**config.mk**
```make
export PLATFORM = asap7
export DESIGN_NAME = tilegame
export DESIGN_NICKNAME = d
export VERILOG_FILES = /design/src/rtl/tilegame_pkg.sv /design/src/rtl/hex7seg.sv /design/src/rtl/tilegame.sv
export SDC_FILE = /design/constraint.sdc
export NUM_CORES = 1
export LEC_CHECK = 0
export BUFFER_PORTS_ARGS = -buffer_cell BUFx2_ASAP7_75t_R
export CORE_MARGIN = 1.2
export CORE_UTILIZATION = 50
export CORNER = WC
export DETAILED_ROUTE_END_ITERATION = 10
export PLACE_DENSITY = 0.71
export SYNTH_ARGS = -nofsm -noshare
export SYNTH_HDL_FRONTEND = slang
export SYNTH_SLANG_ARGS = --single-unit
```
**constraint.sdc**
```tcl
# times in ps, capacitances in fF
create_clock -name CLOCK_50 -period 1050 [get_ports CLOCK_50]
set_input_delay 105 -clock CLOCK_50 [delete_from_list [all_inputs] [get_ports CLOCK_50]]
set_output_delay 105 -clock CLOCK_50 [all_outputs]
set_load 5 [all_outputs]
```
**src/rtl/tilegame_pkg.sv**
```systemverilog
// ============================================================================
// Module      : tilegame_pkg
// Description : Shared types, constants and helpers for the tile memory game.
//               Holds the game state enum, board geometry, display codes and
//               the tile value / selector decode functions.
// Revision    : 1.0 - initial release
// ============================================================================
`default_nettype none

package tilegame_pkg;

  localparam int NUM_TILES = 10;
  localparam int NUM_PAIRS = 5;

  localparam logic [6:0] HEX_BLANK = 7'h7F;
  localparam logic [6:0] HEX_DONE  = 7'b0100001;

  typedef enum logic [2:0] {
    ST_IDLE  = 3'd0,
    ST_PICK1 = 3'd1,
    ST_PICK2 = 3'd2,
    ST_SHOW  = 3'd3,
    ST_DONE  = 3'd4
  } state_t;

  // Value of tile idx for a board rotated by off: base[(idx+off) mod 10],
  // where base[p] = (p>>1)+1 gives the 1,1,2,2,...,5,5 pair layout.
  function automatic logic [3:0] tile_value(input logic [3:0] idx,
                                            input logic [3:0] off);
    logic [4:0] pos;
    pos = {1'b0, idx} + {1'b0, off};
    if (pos >= 5'd10) pos = pos - 5'd10;
    return {1'b0, pos[3:1]} + 4'd1 + {3'd0, 1'b0 & pos[4] & pos[0]};
  endfunction

  // Index of the highest set switch; 0 when nothing is set (validity is
  // checked separately with a reduction OR).
  function automatic logic [3:0] sel_index(input logic [9:0] sw);
    logic [3:0] idx;
    idx = 4'd0;
    for (int i = 0; i < NUM_TILES; i++) begin
      if (sw[i]) idx = 4'(i);
    end
    return idx;
  endfunction

endpackage

`default_nettype wire

```
**src/rtl/hex7seg.sv**
```systemverilog
// ============================================================================
// Module      : hex7seg
// Description : Decimal digit to active-low seven-segment decoder.
//               Codes 10..15 produce a blank digit.
// Ports       : i_val [3:0] - digit value 0..9
//               o_seg [6:0] - segments, bit0 = a .. bit6 = g, active-low
// Revision    : 1.0 - initial release
// ============================================================================
`default_nettype none

module hex7seg
  import tilegame_pkg::*;
(
  input  logic [3:0] i_val,
  output logic [6:0] o_seg
);

  always_comb begin
    o_seg = HEX_BLANK;
    case (i_val)
      4'd0: o_seg = 7'b1000000;
      4'd1: o_seg = 7'b1111001;
      4'd2: o_seg = 7'b0100100;
      4'd3: o_seg = 7'b0110000;
      4'd4: o_seg = 7'b0011001;
      4'd5: o_seg = 7'b0010010;
      4'd6: o_seg = 7'b0000010;
      4'd7: o_seg = 7'b1111000;
      4'd8: o_seg = 7'b0000000;
      4'd9: o_seg = 7'b0010000;
      default: o_seg = HEX_BLANK;
    endcase
  end

endmodule

`default_nettype wire

```
**src/rtl/tilegame.sv**
```systemverilog
// ============================================================================
// Module      : tilegame
// Description : Ten-tile pair-matching memory game for a DE-class board.
//               Board layout is a rotation of 1,1,2,2,..,5,5 chosen from a
//               free-running LFSR when a new game starts.
// Ports       : CLOCK_50  - system clock, rising edge
//               KEY[0]    - asynchronous active-low reset
//               KEY[3:1]  - active-low buttons: new game / first pick /
//                           second pick
//               SW[9:0]   - tile selector (highest set bit wins)
//               LEDR[9:0] - matched tiles
//               HEX0/HEX1 - first / second pick value
//               HEX2      - score, HEX3 - 'd' when finished
//               HEX5:HEX4 - move count, BCD, saturating at 99
// Revision    : 1.0 - initial release
// ============================================================================
`default_nettype none

module tilegame
  import tilegame_pkg::*;
#(
  parameter logic [7:0] SEED = 8'hA5
) (
  input  logic       CLOCK_50,
  input  logic [3:0] KEY,
  input  logic [9:0] SW,
  output logic [9:0] LEDR,
  output logic [6:0] HEX0,
  output logic [6:0] HEX1,
  output logic [6:0] HEX2,
  output logic [6:0] HEX3,
  output logic [6:0] HEX4,
  output logic [6:0] HEX5
);

  logic w_rst_n;
  assign w_rst_n = KEY[0];

  // --------------------------------------------------------------------------
  // Input synchronizers and press detection
  // --------------------------------------------------------------------------
  logic [2:0] r_key_s1, r_key_s2, r_key_d;
  logic [9:0] r_sw_s1, r_sw_s2;

  always_ff @(posedge CLOCK_50 or negedge w_rst_n) begin
    if (!w_rst_n) begin
      r_key_s1 <= 3'b111;
      r_key_s2 <= 3'b111;
      r_key_d  <= 3'b111;
      r_sw_s1  <= 10'd0;
      r_sw_s2  <= 10'd0;
    end else begin
      r_key_s1 <= KEY[3:1];
      r_key_s2 <= r_key_s1;
      r_key_d  <= r_key_s2;
      r_sw_s1  <= SW;
      r_sw_s2  <= r_sw_s1;
    end
  end

  logic [2:0] w_fall;
  logic       w_ev_new, w_ev_p1, w_ev_p2;

  // One event per 1->0 transition, so holding a button does nothing more.
  assign w_fall   = r_key_d & ~r_key_s2;
  assign w_ev_new = w_fall[0];
  assign w_ev_p1  = w_fall[1] & ~w_fall[0];
  assign w_ev_p2  = w_fall[2] & ~w_fall[1] & ~w_fall[0];

  // --------------------------------------------------------------------------
  // Game state
  // --------------------------------------------------------------------------
  state_t     r_state, w_state_n;
  logic [7:0] r_lfsr;
  logic [3:0] r_offset, w_offset_n;
  logic [9:0] r_matched, w_matched_n;
  logic [2:0] r_score, w_score_n;
  logic [3:0] r_mv_tens, w_mv_tens_n;
  logic [3:0] r_mv_ones, w_mv_ones_n;
  logic [3:0] r_first, w_first_n;
  logic [3:0] r_h0_val, w_h0_val_n;
  logic       r_h0_on, w_h0_on_n;
  logic [3:0] r_h1_val, w_h1_val_n;
  logic       r_h1_on, w_h1_on_n;

  // Selection decode against the synchronized switches.
  logic [3:0] w_sel_idx, w_sel_val, w_first_val;
  logic [9:0] w_sel_oh, w_first_oh;
  logic       w_sel_ok;

  assign w_sel_idx   = sel_index(r_sw_s2);
  assign w_sel_oh    = 10'd1 << w_sel_idx;
  assign w_first_oh  = 10'd1 << r_first;
  assign w_sel_ok    = (|r_sw_s2) && !(|(w_sel_oh & r_matched));
  assign w_sel_val   = tile_value(w_sel_idx, r_offset);
  assign w_first_val = tile_value(r_first, r_offset);

  always_ff @(posedge CLOCK_50 or negedge w_rst_n) begin
    if (!w_rst_n) begin
      r_state   <= ST_IDLE;
      r_lfsr    <= SEED;
      r_offset  <= 4'd0;
      r_matched <= 10'd0;
      r_score   <= 3'd0;
      r_mv_tens <= 4'd0;
      r_mv_ones <= 4'd0;
      r_first   <= 4'd0;
      r_h0_val  <= 4'd0;
      r_h0_on   <= 1'b0;
      r_h1_val  <= 4'd0;
      r_h1_on   <= 1'b0;
    end else begin
      // Fibonacci LFSR, x^8+x^6+x^5+x^4+1, runs every cycle.
      r_lfsr    <= {r_lfsr[6:0], r_lfsr[7] ^ r_lfsr[5] ^ r_lfsr[4] ^ r_lfsr[3]};
      r_state   <= w_state_n;
      r_offset  <= w_offset_n;
      r_matched <= w_matched_n;
      r_score   <= w_score_n;
      r_mv_tens <= w_mv_tens_n;
      r_mv_ones <= w_mv_ones_n;
      r_first   <= w_first_n;
      r_h0_val  <= w_h0_val_n;
      r_h0_on   <= w_h0_on_n;
      r_h1_val  <= w_h1_val_n;
      r_h1_on   <= w_h1_on_n;
    end
  end

  always_comb begin
    w_state_n   = r_state;
    w_offset_n  = r_offset;
    w_matched_n = r_matched;
    w_score_n   = r_score;
    w_mv_tens_n = r_mv_tens;
    w_mv_ones_n = r_mv_ones;
    w_first_n   = r_first;
    w_h0_val_n  = r_h0_val;
    w_h0_on_n   = r_h0_on;
    w_h1_val_n  = r_h1_val;
    w_h1_on_n   = r_h1_on;

    if (w_ev_new) begin
      w_offset_n  = 4'(r_lfsr % 8'd10);
      w_matched_n = 10'd0;
      w_score_n   = 3'd0;
      w_mv_tens_n = 4'd0;
      w_mv_ones_n = 4'd0;
      w_first_n   = 4'd0;
      w_h0_on_n   = 1'b0;
      w_h1_on_n   = 1'b0;
      w_state_n   = ST_PICK1;
    end else begin
      case (r_state)
        // SHOW behaves like PICK1 for a first pick; it only differs in
        // keeping the mismatched pair on display until that happens.
        ST_PICK1, ST_SHOW, ST_PICK2: begin
          if (w_ev_p1 && w_sel_ok) begin
            w_first_n  = w_sel_idx;
            w_h0_val_n = w_sel_val;
            w_h0_on_n  = 1'b1;
            w_h1_on_n  = 1'b0;
            w_state_n  = ST_PICK2;
          end else if (w_ev_p2 && w_sel_ok && (r_state == ST_PICK2) &&
                       (w_sel_idx != r_first)) begin
            w_h1_val_n = w_sel_val;
            w_h1_on_n  = 1'b1;
            if (!(r_mv_tens == 4'd9 && r_mv_ones == 4'd9)) begin
              if (r_mv_ones == 4'd9) begin
                w_mv_ones_n = 4'd0;
                w_mv_tens_n = r_mv_tens + 4'd1;
              end else begin
                w_mv_ones_n = r_mv_ones + 4'd1;
              end
            end
            if (w_sel_val == w_first_val) begin
              w_matched_n = r_matched | w_sel_oh | w_first_oh;
              w_score_n   = r_score + 3'd1;
              w_state_n   = (r_score == 3'(NUM_PAIRS - 1)) ? ST_DONE : ST_PICK1;
            end else begin
              w_state_n = ST_SHOW;
            end
          end
        end
        default: ;
      endcase
    end
  end

  // --------------------------------------------------------------------------
  // Displays
  // --------------------------------------------------------------------------
  logic [6:0] w_seg0, w_seg1;

  hex7seg u_hex0 (.i_val(r_h0_val),           .o_seg(w_seg0));
  hex7seg u_hex1 (.i_val(r_h1_val),           .o_seg(w_seg1));
  hex7seg u_hex2 (.i_val({1'b0, r_score}),    .o_seg(HEX2));
  hex7seg u_hex4 (.i_val(r_mv_ones),          .o_seg(HEX4));
  hex7seg u_hex5 (.i_val(r_mv_tens),          .o_seg(HEX5));

  assign HEX0 = r_h0_on ? w_seg0 : HEX_BLANK;
  assign HEX1 = r_h1_on ? w_seg1 : HEX_BLANK;
  assign HEX3 = (r_state == ST_DONE) ? HEX_DONE : HEX_BLANK;
  assign LEDR = r_matched;

endmodule

`default_nettype wire

```
# Word-level counts from Yosys, hierarchy flattened
# Memories as Yosys holds them, arrays and structs flattened.
# Index checks and enable logic that the tools add are counted.
word_totals:
  register_bits: 79
  romBits: 560
  input_bits: 15
  n_memories: 5
classes:
  add_sub_neg: 9
  div_mod_pow: 1
  n_lt_le_gt_ge: 2
  eq_ne: 11
  shift: 2
  muxes: 52
  bitwise_logic: 14
  reduce_logical: 23
memory_table:
  columns: ["memory", "depth", "word_bits", "rd", "rd_ports_with_merged_regs", "wr", "line", "source"]
  rows:
  - ["(no name shown)", 16, 7, 1, 0, 0, "hex7seg.sv:20", "case (i_val)"]
  - ["(no name shown)", 16, 7, 1, 0, 0, "hex7seg.sv:20", null]
  - ["(no name shown)", 16, 7, 1, 0, 0, "hex7seg.sv:20", null]
  - ["(no name shown)", 16, 7, 1, 0, 0, "hex7seg.sv:20", null]
  - ["(no name shown)", 16, 7, 1, 0, 0, "hex7seg.sv:20", null]
ops:
  columns: ["cell", "count"]
  rows:
  - ["4-bit 2-to-1 mux", 25]
  - ["10-bit 2-to-1 mux", 5]
  - ["3-bit 2-to-1 mux", 11]
  - ["7-bit 2-to-1 mux", 3]
  - ["10-bit OR", 2]
  - ["10-bit OR reduction", 2]
  - ["1-bit by 4-bit left shift with 10-bit output, first input constant", 2]
  - ["4-bit AND reduction", 3]
  - ["4-bit by 4-bit adder with 5-bit output", 2]
  - ["10-bit bitwise AND", 1]
  - ["5-bit by 4-bit >= comparator with 1-bit output, second input constant", 2]
  - ["2-bit nonzero test", 5]
  - ["3-bit by 1-bit adder with 4-bit output, second input constant", 2]
  - ["4-bit by 1-bit adder with 4-bit output, second input constant", 2]
  - ["4-bit equality test, second input constant", 2]
  - ["8-bit by 4-bit modulo with 8-bit output, second input constant", 1]
  - ["1-bit 2-to-1 mux", 8]
  - ["4-bit subtractor, second input constant", 2]
  - ["3-bit by 2-bit equality test with 1-bit output, second input constant", 2]
  - ["3-bit equality test, second input constant", 2]
  - ["1-bit logical AND", 6]
  - ["5-bit AND reduction", 1]
  - ["4-bit equality test", 1]
  - ["2-bit inequality test, second input constant", 2]
  - ["other kinds (13)", 20]

# Logic depth before layout (Yosys ltp)
# Gate-level depths: netlist of the first run.
logic_depth:
  ltp_word: 21
  mapped_depth: 14

# Modules after synthesis
# A second synthesis of the first run with hierarchy kept.
unflattened:
  hier_cells: 627
  hier_area_um2: 82.435
modules_own_cells:
  columns: ["mod", "instances", "cells_per_inst", "area_per_inst_um2", "seq_area_each_um2"]
  rows:
  - ["tilegame", 1, 506, 69.620, 29.947]
  - ["hex7seg at u_hex0 ...", 3, 25, 2.843, 0.000]
  - ["hex7seg at u_hex1 ...", 2, 23, 2.143, 0.000]

# Worst setup path after synthesis of the first run
# No wires, ideal clock.
synth_timing:
  path_type: "reg2reg"
  start: "register r_sw_s2[4]"
  end: "register r_matched[0] (netlist: LEDR[0])"
  setup_ps: 34.4
  t_arrival_ps: 822.5
  t_required_ps: 1015.6
  setup_slack_ps: 193.1
  path_stages_with_launch: 15
  path_buffers: 1
  period_less_slack_ps: 856.9
  cell_sequence: "DFFASRHQNx1 > AND2x2 > AO221x1 > AO21x1 > AO221x1 > MAJx2 > FAx1 > NAND3x1 > AND3x1 > OR3x1 > AND4x1 > AND4x2 > BUFx6f > AND4x1 > AO21x2"
synth_between:
  elab_chain_len: 16
synth_rtl:
  columns: ["item", "line", "source"]
  rows:
  - ["from (decl)", "tilegame.sv:43", "logic [9:0] r_sw_s1, r_sw_s2;"]
  - ["from (signal assigned)", "tilegame.sv:57", "r_sw_s2 <= r_sw_s1;"]
  - ["parallel branches: the longest is 16 deep, another holds 4-bit by 4-bit adder with 5-bit output", null, null]
  - ["to (signal assigned)", "tilegame.sv:117", "r_matched <= w_matched_n;"]
  - ["to (decl)", "tilegame.sv:76", "logic [9:0] r_matched, w_matched_n;"]
# Parallel ways; which one is timed is not known. The select of a mux whose other input is x is not followed.
# A chain may end at the register's enable or synchronous reset.

# Worst setup path after layout of the first run
layout_timing:
  start: "register r_sw_s2[4]"
  end: "register r_score[2]"
layout_between:
  elab_chain_len: 16
layout_rtl:
  columns: ["item", "line", "source"]
  rows:
  - ["parallel branches: the longest is 15 deep, another holds 4-bit by 4-bit adder with 5-bit output", null, null]
  - ["4-bit AND reduction (no source line) (*)", null, null]
  - ["to (signal assigned)", "tilegame.sv:118", "r_score <= w_score_n;"]
  - ["to (decl)", "tilegame.sv:77", "logic [2:0] r_score, w_score_n;"]
# Every way passes the cells marked *.

==> metrics.txt, run 1 <==
run status finished clean; gr ovfl total 0; post-route setup slack slightly below 100 ps; post-synth top area cell DFFASRHQNx1; clock-pin slew on the worst setup and hold paths between 30 and 40 ps; Comb pwr share a little over half; largest family of logic cells by synthesized area compound AO/OA/AOI/OAI gates; Port Buf Inserts 64; Antenna Nets Post-Route 0; CTS Root Cell BUFx4; via count approximately 5700; Die Footprint 222.3 µm²; Final Net Count approximately 740; M3 WL 791 µm; Final Slew Violations 0; post-synth cell types 45; Starting Density between 50 and 60%; post-route minimum period 951.2 ps; core box area around 150 µm²; Yosys Warn Count 1; Setup Skew slightly below 7 ps; LEAKAGE 913.7 nW; Max clock buf depth 2; cts bufs inserted 9; final hold violations 0; cell with the most instances after synthesis INVx1; share of the synthesized area in the top cell type a little under two fifths; DRC Markers 0; WL M2 approximately 560 µm; n_diodes 0; Max Clock Freq 1051 MHz; num rows 45; pin count of the biggest net entering global routing between 50 and 60; Worst-Skew Late Latency 95 ps; H-tree levels 3; max_cap viols 0; drt initial violations ~170; TNS Setup 0 ps; Slew headroom between 30% and 40%; period utilisation layout between 90% and 100%; Yosys reg bits 79; fraction of registers with async set/reset between 90% and 100%; Post-Syn Area per Cell around 0.13 µm²; register area share after synthesis about two fifths; Worst setup SP type register; WL/cell 1.848 µm; instance count of the mapped netlist between 500 and 600; RSZ-0062 raised after global routing false; internal power 0.1540 mW; Simple-Gate Fraction of Synth Area 22.22%; Clk pwr share approximately 17%; Pre-Repair DR Iteration Count 4; Hold Crit Class input port to register; # IOs 67; PwrDens about 3200 nW/µm²; critical path class register to register; WP data required about 1100 ps; Clock Sinks 79; first-pass GRT wire length 2489 µm; compound-cell area share of the yosys netlist 24.83%; vias in the first global route approximately 5300; Worst Path Arrival 1018 ps; dominant synthesized flop cell DFFASRHQNx1; dpl ws about 110 ps; setup violators final 0; worst hold slack 32.53 ps; RD Place Congestion about 0.55; DR vias/cell roughly 7.0; GRT Overall Usage about 8.3%; Max VDD drop about 0.00085 V; most frequent cells after synthesis INVx1, DFFASRHQNx1, AO21x1; xor/xnor cell area share of the yosys netlist a little under 4%; post-DP HPWL ~1100 µm; CP Capture Type register; area grow syn2layout 13.19%; Least-Margin Pin Slew around 210 ps; share of cells above drive strength 1 between 20% and 30%; Flop pwr share between 30% and 40%; cts repair resizes 0; Post-Syn Area 78.27 µm²; die height 14.91 µm; Core Util, Final 58.71%; largest cells by area after synthesis DFFASRHQNx1, AO21x1, INVx1, NAND2x1, AND3x1; DIE WIDTH 14.91 µm; adder-cell share of the synthesized area under 10%; CTS tree built; Routed WL roughly 1500 µm; maximum fanout along the worst path 16; Switching Fraction around 44%; M4 WL post-DR roughly 130 µm; Net Sw Power approximately 0.12 mW
[critical path, cell delays in order (launching register included)]
cell         delay [ps]
DFFASRHQNx1         109
AND2x2               44
AO221x1              61
AO21x1               55
AO221x1              73
MAJx2                58
FAx1                124
NAND3x1              59
AND3x1               63
OR3x1                33
AND4x1               43
AND4x2               96
AND5x1               73
OR3x1                29
[cell type report]
cell class,instances,area [µm²]
inverter,83,3.732
clock inverter,3,0.2770
multi-input combinational,387,41.07
fill,791,62.31
timing repair buffer,80,5.861
sequential,79,29.95
clock buffer,12,1.531
tie,81,3.543
tap,90,2.624
[metrics by stage]
step,instances,total power [mW],cell area [µm²]
after floorplan,671,0.2111,81.76
after global placement,787,0.2299,85.83
after detailed placement,787,0.2322,85.83
after CTS,802,0.2792,87.64
after global routing,815,0.2899,88.59
final,815,0.2791,88.59
[power by group through the flow]
stage | logic [mW] | clock network [mW] | registers [mW]
detailed placement | 0.146 | 0 | 0.0864
CTS | 0.146 | 0.0483 | 0.0849
floorplan | 0.138 | 0 | 0.0733
finish | 0.147 | 0.0474 | 0.0850
global placement | 0.144 | 0 | 0.0860
global route | 0.153 | 0.0504 | 0.0861
[metal layers]
metal	track usage [%]	vias up	share of wire (%)
M6	0	0	0
M3	17.45	309	53
M4	2.482	39	8.3
M5	1.766	0	1.9
M2	18.49	3174	37
M7	0	-	0
M1	-	2181	-
[final timing paths]
path                       startpoint           end  slack (ps)  cells past startpoint
max                        r_sw_s2[4]    r_score[2]          99                     13
min                             SW[4]    r_sw_s1[4]          33                      2
max reg2reg                r_sw_s2[4]    r_score[2]          99                     13
min reg2reg                r_sw_s1[7]    r_sw_s2[7]          61                      1
max in group asynchronous      KEY[0]     r_lfsr[5]         757                      2
min in group asynchronous      KEY[0]  r_mv_tens[2]          43                      1
[cells in the final DEF, fill, tap and decap left out, drive strengths merged, types with 6 or more instances in the layout]
cell type and n:
OAI21 19, AO21 73, AND2 34, XNOR2 12, DFFASRHQN 79, OR2 12
AND3 34, OA21 21, TIEHI 81, AO221 11, NAND2 40, OR3 21
BUF 92, XOR2 7, OAI22 7, AO32 9, INV 86, AOI21 6
AND4 17, NOR2 17, OA211 13
[timing repair]
action	in CTS	in global routing
setup buffers	0	0
endpoints found under the hold margin	0	13
hold buffers	0	13
[logic make-up after synthesis]
family / after synthesis
simple gates: 187
compound gates: 175
buf+inv: 124
flops: 79
xor+xnor: 19
fa+ha+maj: 6
other cells: 1
[flip-flops by register name, indices dropped and copies added, names as in the netlist, 3 cells and up]
signal,flops
r_key_s1,3
r_mv_ones,4
r_sw_s1,10
r_key_d,3
r_h1_val,4
r_mv_tens,4
r_score,3
r_sw_s2,10
LEDR,10
r_first,4
r_lfsr,8
r_state,3
r_key_s2,3
r_h0_val,4
r_offset,4
Power figures use the tool's default switching activity.
==> run 2: changes to the inputs <==
--- a/config.mk
+++ b/config.mk
@@ -10,6 +10,7 @@
 export CORE_UTILIZATION = 50
 export CORNER = WC
 export DETAILED_ROUTE_END_ITERATION = 10
+export GPL_TIMING_DRIVEN = 0
 export PLACE_DENSITY = 0.71
 export SYNTH_ARGS = -nofsm -noshare
 export SYNTH_HDL_FRONTEND = slang
==> metrics.txt, run 2 (synthesis results as in run 1) <==
run status finished clean; M4 usage 2.202% (-0.28 points); first-pass GRT wire length 2496 µm (+0.28%); LEAKAGE 997.2 nW (+9.1%); M3 WL 785 µm (-0.76%); max_cap viols 0 (unchanged); RD Place Congestion 0.5631 (+2.3%); setup bufs post-CTS 0 (unchanged); PwrDens 3079 nW/µm² (-2.3%); Clk pwr share 16.1% (-0.9 points); CP max stage cell FAx1; via count 5861 (+2.8%); period utilisation layout 89.81% (-0.78 points); Final Net Count 781 (+5.4%); Port Buf Inserts 64 (unchanged); Setup Skew 7.521 ps (+0.7158 ps); Net Sw Power 0.1279 mW (+3.0%); post-route minimum period 943.0 ps (-8.176 ps); Max clock buf depth 2 (unchanged); dpl ws 112.5 ps (-1.172 ps); DRC Markers 0 (unchanged); internal power 0.1563 mW (+1.5%); maximum fanout along the worst path 10 (-6); vias in the first global route 5302 (+0.42%); CP max stage delay 117 ps (-7 ps); final hold violations 0 (unchanged); cts bufs inserted 9 (unchanged); Worst Path Arrival 1012 ps (-6 ps); Max VDD drop 0.0009596 V (+13%); Hold Crit Class input port to asynchronous set/reset pin; DR vias/cell 6.847 (-2.2%); GRT Overall Usage 8.345% (+0.052 points); M3 Use GR 17.51% (+0.067 points); DIE WIDTH 14.91 µm (unchanged); Die Footprint 222.3 µm² (unchanged); Starting Density 51.86% (unchanged); post-DP HPWL 1190 µm (+5.8%); CTS Root Cell BUFx4; critical path class register to register; setup violators final 0 (unchanged); H-tree levels 3 (unchanged); Max Clock Freq 1060 MHz (+0.87%); Worst-Skew Late Latency 97 ps (+2 ps); drt initial violations 160 (-4.8%); Final Slew Violations 0 (unchanged); commonest non-fill, non-tap cell in the layout BUFx2; Switching Fraction 44.84% (+0.36 points); GR peak layer M2; n_diodes 0 (unchanged); WP data required 1119 ps (+2 ps); CP Capture Type register; most frequent cells in the layout BUFx2, TIEHIx1, INVx1, DFFASRHQNx1, AO21x1; Comb pwr share 58.5% (+5.9 points); Clock Sinks 79 (unchanged); die height 14.91 µm (unchanged); share of cells above drive strength 1 32.90% (+3.8 points); post-route setup slack 107.0 ps (+8.176 ps); WL M2 576 µm (+3.2%); # IOs 67 (unchanged); area grow syn2layout 18.35%; Power Total 0.2852 mW (+2.2%); RSZ-0062 raised after global routing false; Flop pwr share 25.5% (-4.9 points); pin count of the biggest net entering global routing 36 (-29%); core box area 150.9 µm² (unchanged); WL/cell 1.780 µm (-3.7%); clock-pin slew on the worst setup and hold paths 39 ps (about the same); M4 WL post-DR 123 µm (-1.6%); Least-Margin Pin Slew 201.2 ps (-4.518 ps); Antenna Nets Post-Route 0 (unchanged); Pre-Repair DR Iteration Count 4 (unchanged); CTS tree built; GR Util M2 18.41% (-0.084 points); Routed WL 1524 µm (+1.2%); worst path cell trace AND2x2 -> AO221x1 -> AO21x1 -> AO221x1 -> MAJx2 -> FAx1 -> NAND3x1 -> AND3x1 -> OR3x1 -> AND4x1 -> AND4x2 -> BUFx6f -> AND4x1 -> AO21x2; Worst setup SP type register; TNS Setup 0 ps (unchanged); num rows 45 (unchanged); Slew headroom 37.13% (+1.4 points); gr ovfl total 0 (unchanged)
==> run 2: layout make-up <==
| cell class | instances | area [µm²] |
|---|---|---|
| Buffer | 41 | 3.470 |
| Sequential cell | 79 | 29.95 |
| Timing Repair Buffer | 79 | 6.284 |
| Clock inverter | 6 | 0.8311 |
| Tap cell | 90 | 2.624 |
| Clock buffer | 10 | 1.123 |
| Inverter | 83 | 3.732 |
| Fill cell | 807 | 58.28 |
| Tie cell | 81 | 3.543 |
| Multi-Input combinational cell | 387 | 41.07 |
==> run 2: metal layers <==
layer	vias to the layer above	part of all wire (%)
M1	2264	-
M2	3243	38
M3	312	52
M4	42	8.1
M5	0	2.5
M6	0	0
M7	-	0
==> run 2: power groups by stage <==
stage	registers, mW	logic, mW	clock network, mW
floorplan	0.0733	0.138	0
global placement	0.0742	0.163	0
detailed placement	0.0743	0.166	0
CTS	0.0726	0.166	0.0466
global route	0.0733	0.174	0.0488
finish	0.0726	0.167	0.0458
==> run 2: worst paths after layout <==
path                       depth (start not counted)  startpoint            to  slack [ps]
setup reg to reg                                  14  r_sw_s2[4]       LEDR[8]         107
setup / recovery                                  14  r_sw_s2[4]       LEDR[8]         107
max in group asynchronous                          3      KEY[0]     r_lfsr[5]         876
hold / removal                                     1      KEY[0]  r_mv_tens[1]          15
hold reg to reg                                    1  r_sw_s1[8]    r_sw_s2[8]          62
min in group CLOCK_50                              2      KEY[1]   r_key_s1[0]          30
==> run 2: worst max-delay path: cells and delay by family, from the launching register on <==
kind | cells | cell delay [ps]
AND/OR/NAND/NOR | 7 | 358
flip-flops | 1 | 109
adder cells (fa/ha/maj) | 2 | 177
buffers and inverters | 1 | 43
AO/OA/AOI/OAI | 4 | 224
==> run 2: what timing repair did <==
action / 4_1_cts / 5_1_grt
endpoints found under the hold margin: 0 / 13
gates resized for setup: 0 / 0
hold buffers: 0 / 13
==> run 2: through the flow <==
stage / hold slack [ps] / util (%) / instances / instance area, µm²
after detailed placement: 67.81 / 59.46 / 827 / 89.73
after CTS: 0.2178 / 60.75 / 843 / 91.68
after floorplan: 62.16 / - / 671 / 81.76
after global placement: 67.28 / 59.01 / 825 / 89.05
final: 14.59 / 61.38 / 856 / 92.63
after global routing: 9.391 / 61.38 / 856 / 92.63
==> run 3: changes to the inputs <==
--- a/config.mk
+++ b/config.mk
@@ -6,6 +6,7 @@
 export NUM_CORES = 1
 export LEC_CHECK = 0
 export BUFFER_PORTS_ARGS = -buffer_cell BUFx2_ASAP7_75t_R
+export CORE_ASPECT_RATIO = 2
 export CORE_MARGIN = 1.2
 export CORE_UTILIZATION = 50
 export CORNER = WC
==> metrics.txt, run 3 (synthesis results as in run 1) <==
run status finished clean; Setup Skew 7.609 ps (+0.08864 ps); DIE WIDTH 11.25 µm (-25%); first-pass GRT wire length 2658 µm (+6.5%); cts bufs inserted 9 (unchanged); CTS Root Cell BUFx4; post-route minimum period 946.4 ps (+3.346 ps); WP data required 1117 ps (about the same); die height 20.09 µm (+35%); LEAKAGE 994.4 nW (-0.28%); GR Util M2 15.91% (-2.5 points); PwrDens 3046 nW/µm² (-1.1%); Die Footprint 226.0 µm² (+1.6%); placed insts 865 (+4.6%); Port Buf Inserts 64 (unchanged); CP Capture Type register; pin count of the biggest net entering global routing 40 (+11%); DR vias/cell 6.546 (-4.4%); dpl ws 116.4 ps (+3.900 ps); area grow syn2layout 19.36%; # IOs 67 (unchanged); critical path class register to register; Routed WL 1649 µm (+8.2%); setup violators final 0 (unchanged); post-DP HPWL 1308 µm (+10%); Pre-Repair DR Iteration Count 4 (unchanged); Finished Layout Cells 894 (+4.4%); Clock Sinks 79 (unchanged); setup bufs post-CTS 0 (unchanged); Starting Density 51.46% (-0.41 points); via count 5852 (-0.15%); Worst-Skew Late Latency 97 ps (about the same); Antenna Nets Post-Route 0 (unchanged); Least-Margin Pin Slew 197.8 ps (-3.371 ps); Slew headroom 38.18% (+1.1 points); core box area 152.1 µm² (+0.79%); Final Slew Violations 0 (unchanged); DRC Markers 0 (unchanged); Final Net Count 781 (unchanged); H-tree levels 3 (unchanged); most frequent cells in the layout BUFx2, TIEHIx1, INVx1, DFFASRHQNx1, AO21x1; period utilisation layout 90.13% (+0.32 points); Max VDD drop 0.0009989 V (+4.1%); Worst setup SP type register; M3 Use GR 21.75% (+4.2 points); WL/cell 1.845 µm (+3.6%); vias in the first global route 5690 (+7.3%); GRT Overall Usage 9.059% (+0.71 points); M4 usage 2.140% (-0.062 points); num rows 64 (+42%); RD Place Congestion 0.5749 (+2.1%); clock-pin slew on the worst setup and hold paths 39 ps (about the same); RSZ-0062 raised after global routing false; drt initial violations 132 (-18%); GR peak layer M3; gr ovfl total 0 (unchanged); n_diodes 0 (unchanged); final hold violations 0 (unchanged); maximum fanout along the worst path 10 (unchanged); CTS tree built; Worst Path Arrival 1014 ps (+2 ps); commonest non-fill, non-tap cell in the layout BUFx2; post-route setup slack 103.6 ps (-3.346 ps); TNS Setup 0 ps (unchanged); Hold Crit Class input port to asynchronous set/reset pin; Max Clock Freq 1057 MHz (-0.35%); Power Total 0.2846 mW (-0.21%); Max clock buf depth 2 (unchanged); Core Util, Final 61.42% (about the same); share of cells above drive strength 1 32.90% (unchanged); max_cap viols 0 (unchanged)
## run 3: what timing repair did
| item | in CTS | in global routing |
|---|---|---|
| gates resized for setup | 0 | 0 |
| hold buffers | 0 | 13 |
| endpoints found under the hold margin | 0 | 13 |
## run 3: where the power goes
part           internal, mW  switching, mW  leakage [nW]  total (mW)
clock network        0.0171         0.0260          27.0      0.0431
registers            0.0658        0.00673           174      0.0727
logic                0.0723         0.0957           793       0.169
total                 0.155          0.128           994       0.285
## run 3: layout make-up
cell class,instances,area (µm²)
fillers,891,58.68
tie cells,81,3.543
repair buffers,79,6.284
clock buffers,10,1.094
clock inverters,6,0.5395
multi-input cells,387,41.07
plain buffers,41,3.470
inverters,83,3.732
well taps,128,3.732
flip-flops and latches,79,29.95
## run 3: path summary, 6_finish.rpt
| check | cells past startpoint | startpoint | endpoint | slack (ps) |
|---|---|---|---|---|
| max in group asynchronous | 3 | KEY[0] | r_lfsr[5] | 890 |
| hold reg to reg | 1 | r_sw_s1[7] | r_sw_s2[7] | 61 |
| setup reg to reg | 14 | r_sw_s2[6] | LEDR[1] | 104 |
| hold / removal | 1 | KEY[0] | r_mv_tens[1] | 8 |
| min in group CLOCK_50 | 2 | SW[6] | r_sw_s1[6] | 32 |
| setup / recovery | 14 | r_sw_s2[6] | LEDR[1] | 104 |
## run 3: worst max-delay path, cell delays in order (launching register included)
cell	delay, ps
DFFASRHQNx1	120
NAND2x1	35
AO21x1	59
AO32x1	55
AO221x1	69
MAJx2	58
FAx1	120
NAND3x1	60
AND3x1	62
OR3x1	33
AND4x1	45
AND4x2	73
BUFx6f	43
AND4x1	54
AO21x2	30
## run 3: stage by stage
step                hold WS [ps]  area, µm²
floorplan                  62.16      81.76
global placement           67.18      90.16
detailed placement         68.51      90.83
CTS                        1.378      92.47
global route               2.561      93.41
finish                     8.358      93.41
## run 3: metal layers
layer | wire, µm | part of all wire, %
M5 | 68 | 4.1
M3 | 981 | 59
M6 | 0 | 0
M2 | 484 | 29
M7 | 0 | 0
M4 | 114 | 6.9
